`config.mk`:
```
export PLATFORM = asap7
export DESIGN_NAME = cpu_oci_dct_ctrl
export DESIGN_NICKNAME = d
export VERILOG_FILES = /design/src/rtl/cpu_oci_dct_ctrl.sv
export SDC_FILE = /design/constraint.sdc
export NUM_CORES = 1
export LEC_CHECK = 0
export ABC_AREA = 1
export BUFFER_PORTS_ARGS = -buffer_cell BUFx4_ASAP7_75t_R
export CAP_MARGIN = 0
export CORE_AREA = 0.8 0.8 9.5 9.7
export CORNER = TC
export DETAILED_ROUTE_END_ITERATION = 16
export DIE_AREA = 0 0 10.3 10.5
export HOLD_SLACK_MARGIN = 8.0
export PLACE_DENSITY = 0.74
export SLEW_MARGIN = 10
export SYNTH_ARGS = -nofsm -noshare
export SYNTH_HDL_FRONTEND = slang
export SYNTH_SLANG_ARGS = --single-unit
```
`constraint.sdc`:
```
# times in ps, capacitances in fF
create_clock -name clk -period 230 [get_ports clk]
set_input_delay 11.5 -clock clk [delete_from_list [all_inputs] [get_ports clk]]
set_output_delay 11.5 -clock clk [all_outputs]
set_load 2 [all_outputs]
```
`src/rtl/cpu_oci_dct_ctrl.sv`:
```
// Nios II OCI DCT packing-buffer sequencer: packs 2-bit trace atoms into 15-slot packets.
// Optional idle auto-flush is enabled by defining DCT_TIMEOUT_EN.
module cpu_oci_dct_ctrl #(
    parameter int unsigned ATOM_W  = 2,
    parameter int unsigned SLOTS   = 15,
    parameter int unsigned CNT_W   = 4,
    parameter int unsigned TIMEOUT = 64
) (
    input  logic                      clk,
    input  logic                      reset,
    input  logic                      enable,
    input  logic                      atom_valid,
    input  logic [ATOM_W-1:0]         atom_data,
    input  logic                      flush_req,
    input  logic                      test_ending,
    input  logic                      out_ready,
    output logic                      out_valid,
    output logic [ATOM_W*SLOTS-1:0]   dct_buffer,
    output logic [CNT_W-1:0]          dct_count,
    output logic                      test_has_ended,
    output logic [7:0]                overflow_cnt,
    output logic                      busy
);

    localparam int unsigned BUF_W = ATOM_W * SLOTS;
    localparam logic [CNT_W-1:0] SLOTS_C = CNT_W'(SLOTS);

    typedef enum logic [2:0] {StIdle, StFill, StEmit, StDrain, StDone} state_e;

    state_e             state_q, state_d;
    logic [BUF_W-1:0]   buf_q, buf_d;
    logic [CNT_W-1:0]   cnt_q, cnt_d;
    logic [7:0]         ovf_q, ovf_d;
    logic [BUF_W-1:0]   atom_wide;
    logic               accept;
    logic               drop;
    logic               flush;
    logic               timeout_hit;

    assign atom_wide = BUF_W'(atom_data);
    assign accept    = atom_valid & enable;
    assign flush     = flush_req | timeout_hit;

`ifdef DCT_TIMEOUT_EN
    localparam int unsigned IDLE_W = $clog2(TIMEOUT + 1);

    logic [IDLE_W-1:0] idle_q, idle_d;

    always_comb begin
        idle_d = '0;
        if (state_q == StFill && !accept) begin
            idle_d = idle_q + 1'b1;
        end
    end

    assign timeout_hit = (state_q == StFill) && (idle_q == IDLE_W'(TIMEOUT - 1)) && (cnt_q != '0);

    always_ff @(posedge clk) begin
        if (reset) begin
            idle_q <= '0;
        end else begin
            idle_q <= idle_d;
        end
    end
`else
    logic [31:0] unused_timeout;
    assign unused_timeout = TIMEOUT;
    assign timeout_hit    = 1'b0;
`endif

    always_comb begin
        state_d = state_q;
        buf_d   = buf_q;
        cnt_d   = cnt_q;
        ovf_d   = ovf_q;
        drop    = 1'b0;
        unique case (state_q)
            StIdle, StFill: begin
                // Same-cycle atom is captured before any flush or drain decision.
                if (accept) begin
                    buf_d = buf_q | (atom_wide << (ATOM_W * cnt_q));
                    cnt_d = cnt_q + 1'b1;
                end
                if (test_ending) begin
                    state_d = (cnt_d == '0) ? StDone : StDrain;
                end else if (cnt_d == SLOTS_C || (flush && cnt_d != '0)) begin
                    state_d = StEmit;
                end else if (cnt_d != '0) begin
                    state_d = StFill;
                end
            end
            StEmit: begin
                if (out_ready) begin
                    buf_d = '0;
                    cnt_d = '0;
                    if (test_ending) begin
                        drop    = accept;
                        state_d = StDone;
                    end else if (accept) begin
                        buf_d   = atom_wide;
                        cnt_d   = CNT_W'(1);
                        state_d = StFill;
                    end else begin
                        state_d = StIdle;
                    end
                end else begin
                    drop = accept;
                    if (test_ending) begin
                        state_d = StDrain;
                    end
                end
            end
            StDrain: begin
                drop = accept;
                if (cnt_q == '0) begin
                    state_d = StDone;
                end else if (out_ready) begin
                    buf_d   = '0;
                    cnt_d   = '0;
                    state_d = StDone;
                end
            end
            StDone: begin
                state_d = StDone;
            end
            default: begin
                state_d = StIdle;
            end
        endcase
        if (drop && ovf_q != 8'hff) begin
            ovf_d = ovf_q + 8'd1;
        end
    end

    always_ff @(posedge clk) begin
        if (reset) begin
            state_q <= StIdle;
            buf_q   <= '0;
            cnt_q   <= '0;
            ovf_q   <= '0;
        end else begin
            state_q <= state_d;
            buf_q   <= buf_d;
            cnt_q   <= cnt_d;
            ovf_q   <= ovf_d;
        end
    end

    assign out_valid      = (state_q == StEmit) || (state_q == StDrain && cnt_q != '0);
    assign busy           = (state_q == StEmit) || (state_q == StDrain);
    assign test_has_ended = (state_q == StDone);
    assign dct_buffer     = buf_q;
    assign dct_count      = cnt_q;
    assign overflow_cnt   = ovf_q;

endmodule
```
==> results of run 1 <==
## synth_stat cells (2+ instances only)
master    instances  area [um^2]
AND2x2           15         1.31
AND3x1           22         1.92
AND4x1            2        0.204
AO21x1           10        0.875
AO22x2            2        0.292
AO32x1            2        0.233
AOI21x1          31         3.62
BUFx12f           2        0.525
BUFx2             5        0.365
BUFx3             2        0.175
BUFx6f            4        0.583
DFFHQNx1         45         13.1
INVx1            57         2.49
INVx2             3        0.175
NAND2x1          17         1.49
NAND2x2           3        0.437
NAND3x1           2        0.321
NOR2x1           15         1.31
NOR2x2            2        0.292
OA211x2           2        0.233
OA21x2           11         1.12
OAI21x1          10         1.17
OR3x1            28         2.45
XOR2x1            2        0.350
XOR2x2            4        0.642
## critical path: cells and delay by family, from the launching register on
kind,cells,cell delay (ps)
AND/OR/NAND/NOR,6,91
AO/OA/AOI/OAI,2,37
flip-flops,1,66
buffers and inverters,2,44
XOR/XNOR,1,29
## timing repair
action	CTS	global route
setup buffers	6	8
hold buffers	6	0
gates resized for setup	24	21
setup endpoints to repair	47	50
endpoints found under the hold margin	8	0
pin swaps	12	7
cloned	6	0
## worst paths after layout
check,to,slack (ps),cells past startpoint,start
min reg2reg,dct_buffer[9]$_SDFFE_PP0P_,51,1,dct_buffer[9]$_SDFFE_PP0P_
max,state_q[1]$_SDFFE_PP0P_,-46,11,dct_count[1]$_SDFFE_PP0P_
min,overflow_cnt[3]$_SDFFE_PP0P_,10,5,reset
max reg2reg,state_q[1]$_SDFFE_PP0P_,-46,11,dct_count[1]$_SDFFE_PP0P_
## layer usage
layer,up-vias,GRT usage,part of all wire
M7,-,0,0
M6,0,0,0
M5,0,0.0237,0.031
M4,30,0.0195,0.067
M3,139,0.181,0.52
M2,1536,0.176,0.38
M1,1210,-,-
## area by class of cell
cell class	instances	area [um^2]	area share
Clock inverter	2	0.219	0.00430
Sequential cell	45	13.1	0.258
Multi-Input combinational cell	187	19.9	0.390
Clock buffer	6	0.481	0.00945
Timing Repair Buffer	121	12.0	0.236
Tap cell	64	1.87	0.0367
Inverter	62	2.96	0.0581
Timing Repair inverter	3	0.350	0.00687
## power by group through the flow
stage,logic [W],clock network [W],registers [W]
after detailed placement,0.000412,0,0.000283
final,0.000513,0.000119,0.000271
after global routing,0.000532,0.000127,0.000272
after global placement,0.000410,0,0.000283
after floorplan,0.000317,0,0.000281
after CTS,0.000476,0.000121,0.000272
## logic make-up (layout without fill, tap and decap cells)
| logic type | count (synthesis) | in the layout |
|---|---|---|
| and+or+nand+nor | 108 | 111 |
| AOI/OAI and AO/OA | 69 | 69 |
| DFF | 45 | 45 |
| buffers and inverters | 75 | 194 |
| xor gates and xnor gates | 7 | 7 |
## metrics by stage
step           setup TNS [ps]  std cells   util
6_report                -1392        490  0.682
5_1_grt                 -1670        490  0.682
4_1_cts                 -1369        483  0.661
3_5_place_dp            -1394        457  0.621
3_3_place_gp            -1352        457  0.621
2_1_floorplan            -960        304      -
## layout by cell type, fill, tap and decap left out, drive strengths merged
cell type  count
OA21          11
OR3           28
NOR2          17
NAND3          2
AND4           2
OAI21         10
AND2          16
OR2            1
NAND2         23
AO32           2
OA211          2
AO22           2
AND3          22
INV           67
AO21          11
XNOR2          1
XOR2           6
AOI21         31
BUF          127
DFFHQN        45
## state kept, by name (all words and copies together) (netlist names)
register / cells
state_q: 3
dct_buffer: 30
overflow_cnt: 8
dct_count: 4
==> run metrics, run 1 <==
gpl congestion 0.534; gr ovfl total 0; Critical Path, Cell by Cell BUFx3, NOR2x2, NAND2x2, XOR2x1, NOR2x1, NAND2x2, OAI21x1, AOI21x1, INVx2, NOR2x1, NOR2x2; Yosys warning count 1; Vias/cell 5.95; Power Density 17800 mW/mm^2; share of flip-flops with an asynchronous set or reset 0; Syn Nets 313; PortBufs 53; share of cells above drive strength 1 0.462; Net Sw Power 0.000370 W; DP Wirelength 538 um; Total Routed Length 718 um; clock skew 6.98 ps; cell area after layout 50.9 um^2; post-layout minimum cycle time 276 ps; syn avg cell area 0.120 um^2; maximum clock path buffer count 2; Internal 0.000534 W; Worst Path Required 281 ps; Max Freq 3620 MHz; #FFs+latches synth 45; GR Util All Layers 0.0830; Final Max Tran Viols 0; Syn Inst Count 304; share of the synthesized area in compound gates (AO/OA/AOI/OAI) 0.210; critical path's slowest cell DFFHQNx1; Cell Area, Synth 36.4 um^2; area of the core 74.6 um^2; vias in the first global route 2821; vias 2915; Max VDD drop 4540 uV; total CTS buffers 5; combinational share of power 0.568; PnR Total Power 0.000904 W; I/O pin total 54; fin nets 434; M3 wire length 374 um; CTS tree built; Adder-Cell Fraction of Synth Area 0; H-tree levels 2; Rows 32; DRT M2 WL 272 um; area delta synth->final 40.0%; Die Span Y 10.5 um; xor/xnor share of the synthesized area 0.0317; Worst-Margin Slew 52.8 ps; RSZ-0062 raised after global routing yes; Reg power frac 0.300; clock tree sinks 45; Clk Latency, worst-skew pair 58 ps; M4 WL post-DR 48 um; Clk pwr share 0.132; Worst Path Class, Setup flip-flop to flip-flop; CP max stage delay 66 ps; Routed wire per std cell 1.47 um; first-pass GRT wire length 1190 um; sequential area share after synthesis 0.361; Simple-Gate Fraction of Synth Area 0.274; leakage 57.2 nW; Antenna diodes 0; Setup-failing EPs final 46; ANT nets after route 0; largest net degree at the start of global routing 17; failing checks setup timing; Die W 10.3 um; Slew headroom 0.835; clock transition at the registers of the reported paths 45 ps; clk root buf BUFx2; fin crit share 1.20; hold slack 9.58 ps; drt first-iter violations 66; Final WS setup -46.5 ps; critical-path maximum fanout 4; Starting Density 0.487; Most used DFF post-synth DFFHQNx1; drc violations 0; largest family of logic cells by synthesized area simple AND/OR/NAND/NOR gates; DR pass1 iterations 2; dpl cell area 46.4 um^2; Worst Setup Start Kind flip-flop; DIE AREA 108 um^2; Final Hold Fails 0; switching portion of total power 0.409; Setup crit end kind flip-flop; Layout fillers 403; Netlist cell types 31; Worst EP arrival 328 ps; pre-CTS WS -50.4 ps; Max-Cap Viols 0; status finished, violations left; worst min path class primary input to flip-flop
Note: power is estimated with default switching activity, not from simulation.
==> run 2, diff against run 1 <==
- CORE_AREA: 0.8 0.8 9.5 9.7 -> 1 1 9.7 9.9
- DIE_AREA: 0 0 10.3 10.5 -> 0 0 10.7 10.9
==> run 2 against run 1 <==
  * The run still ends with setup timing unresolved
  * Clock power about the same
  * Global-route usage decreased by 0.18 points
  * Core utilization increased by 0.82 points
  * First-iteration DRC count decreased by 24%
  * Final area increased by 1.2%
  * Critical path depth unchanged
  * Clock-buffer cell count decreased by 1
  * Via count decreased by 0.86%
  * Sequential cell count unchanged
  * Register-to-register slack got worse by 4 ps
  * Worst hold slack improved by 5.0 ps
  * Critical path type unchanged
==> run metrics, run 2 (same netlist as run 1, synthesis figures left out) <==
Setup-failing EPs final 41 (was 46); area of the core 74.6 um^2 (unchanged); gr ovfl total 0 (unchanged); Max-Cap Viols 0 (unchanged); total CTS buffers 5 (unchanged); vias in the first global route 2802 (was 2821); Max Freq 3570 MHz (was 3620 MHz); maximum clock path buffer count 2 (unchanged); drt first-iter violations 50 (was 66); critical-path maximum fanout 4 (unchanged); max reg flops 30 (unchanged); worst reg2reg path startpoint dct_count[0]$_SDFFE_PP0P_ (was dct_count[1]$_SDFFE_PP0P_); reg2reg setup slack -50 ps (was -46 ps); status finished, violations left (unchanged); failing checks setup timing (unchanged); HP Start test_ending (was reset); Worst-Margin Slew 51.0 ps (was 52.8 ps); Min-Delay Endpoint state_q[0]$_SDFFE_PP0P_ (was overflow_cnt[3]$_SDFFE_PP0P_); Hold Path Stages 6 (was 5); combinational share of power 0.579 (was 0.568); Vias/cell 5.90 (was 5.95); Clk pwr share 0.128 (was 0.132); switching portion of total power 0.413 (was 0.409); Slew headroom 0.841 (was 0.835); Worst EP arrival 332 ps (was 328 ps); first-pass GRT wire length 1250 um (was 1190 um); clk root buf BUFx2 (unchanged); gpl congestion 0.542 (was 0.534); H-tree levels 2 (unchanged); PortBufs 53 (unchanged); I/O pin total 54 (unchanged); WP depth 11 (unchanged); Clk Latency, worst-skew pair 58 ps (about the same); RSZ-0062 raised after global routing yes (unchanged); share of cells above drive strength 1 0.465 (was 0.462); largest net degree at the start of global routing 17 (unchanged); GR Util All Layers 0.0812 (was 0.0830); CP max stage delay 76 ps (was 66 ps); Power Density 17900 mW/mm^2 (was 17800 mW/mm^2); Net Sw Power 0.000380 W (was 0.000370 W); Starting Density 0.487 (unchanged); Setup crit end kind flip-flop (unchanged); leakage 58.0 nW (was 57.2 nW); Critical Path, Cell by Cell BUFx6f, NOR2x2, NAND2x2, XOR2x1, NOR2x1, NAND2x2, OAI21x1, AOI21x1, INVx2, NOR2x1, NOR2x2 (was BUFx3, NOR2x2, NAND2x2, XOR2x1, NOR2x1, NAND2x2, OAI21x1, AOI21x1, INVx2, NOR2x1, NOR2x2); fin crit share 1.22 (was 1.20); clock skew 6.63 ps (was 6.98 ps); Worst Path Class, Setup flip-flop to flip-flop (unchanged); drc violations 0 (unchanged); reg2reg path depth 11 (unchanged); Rows 32 (unchanged); ANT nets after route 0 (unchanged); Antenna diodes 0 (unchanged); placed cell count 455 (was 457); Crit path buffers/inverters 2 (unchanged); most frequent cells in the layout INVx1, BUFx4, BUFx3, DFFHQNx1, AOI21x1 (unchanged); area delta synth->final 41.7% (was 40.0%); Final WS setup -50.4 ps (was -46.5 ps); final non-filler cell total 490 (unchanged); Die W 10.7 um (was 10.3 um); Worst Path Required 282 ps (was 281 ps); Total Routed Length 767 um (was 718 um); CTS tree built (unchanged); hold slack 14.6 ps (was 9.58 ps); DR pass1 iterations 3 (was 2); r2r endpoint state_q[1]$_SDFFE_PP0P_ (unchanged); Final Max Tran Viols 0 (unchanged); critical path's slowest cell DFFHQNx2 (was DFFHQNx1); commonest non-fill, non-tap cell in the layout INVx1 (unchanged); DP Wirelength 554 um (was 538 um); clock transition at the registers of the reported paths 48 ps (was 45 ps); fin nets 434 (unchanged); CP delay by family, top simple AND/OR/NAND/NOR gates (unchanged); vias 2890 (was 2915); DIE AREA 117 um^2 (was 108 um^2); Max VDD drop 5270 uV (was 4540 uV); Die Span Y 10.9 um (was 10.5 um); Layout Utilization 0.690 (was 0.682); Internal 0.000540 W (was 0.000534 W); Routed wire per std cell 1.57 um (was 1.47 um); Reg power frac 0.293 (was 0.300); Layout fillers 399 (was 403); clock tree sinks 45 (unchanged); post-layout minimum cycle time 280 ps (was 276 ps); Final Hold Fails 0 (unchanged); worst min path class primary input to flip-flop (unchanged); Worst Setup Start Kind flip-flop (unchanged)
## run 2: layout make-up
type                       count  area (um^2)  share of cell area
clock buffer                   5        0.365             0.00708
clock inverter                 3        0.510             0.00991
inverter                      62         2.96              0.0575
multi-input combinational    187         20.2               0.391
sequential                    45         13.1               0.255
tap                           64         1.87              0.0362
timing repair buffer         121         12.2               0.236
timing repair inverter         3        0.350             0.00679
## run 2: tightest hold or removal path, stage by stage
cell	delay [ps]
BUFx2	15
BUFx4	28
AOI21x1	11
OAI21x1	10
NOR2x1	11
NOR2x1	9
## run 2: what timing repair did
action	4_1_cts	5_1_grt
pin swaps	18	13
setup buffers	13	2
setup endpoints to repair	47	46
cloned	6	0
gates resized for setup	35	17
endpoints found under the hold margin	8	0
hold buffers	7	0
## run 2: power groups by stage
stage	clock (W)	combinational, W	sequential [W]
floorplan	0	0.000317	0.000281
global placement	0	0.000402	0.000283
detailed placement	0	0.000405	0.000283
CTS	0.000119	0.000511	0.000270
global route	0.000124	0.000555	0.000271
finish	0.000118	0.000533	0.000270
## run 2: worst max-delay path by stage
| stage | to | slack [ps] | start |
|---|---|---|---|
| finish | state_q[1]$_SDFFE_PP0P_ | -50 | dct_count[0]$_SDFFE_PP0P_ |
| detailed placement | dct_buffer[20]$_SDFFE_PP0P_ | -49 | dct_count[0]$_SDFFE_PP0P_ |
| global route | state_q[1]$_SDFFE_PP0P_ | -60 | dct_count[0]$_SDFFE_PP0P_ |
| floorplan | dct_buffer[21]$_SDFFE_PP0P_ | -36 | dct_count[0]$_SDFFE_PP0P_ |
| global placement | dct_buffer[9]$_SDFFE_PP0P_ | -46 | dct_count[0]$_SDFFE_PP0P_ |
| CTS | state_q[1]$_SDFFE_PP0P_ | -50 | dct_count[0]$_SDFFE_PP0P_ |
## run 2: through the flow
stage	instance area (um^2)	power [W]	setup WS (ps)	TNS, ps
2_1_floorplan	36.4	0.000598	-35.9	-960
3_3_place_gp	46.2	0.000685	-45.7	-1380
3_5_place_dp	46.2	0.000688	-48.8	-1476
4_1_cts	50.7	0.000900	-50.4	-1012
5_1_grt	51.5	0.000950	-60.3	-1427
6_report	51.5	0.000920	-50.4	-1209
## run 2: routing by layer
metal,vias up,track usage,wire length (um)
M1,1210,-,-
M2,1503,0.166,275
M3,149,0.177,410
M4,28,0.0283,62
M5,0,0.0198,18
M6,0,0,0
M7,-,0,0
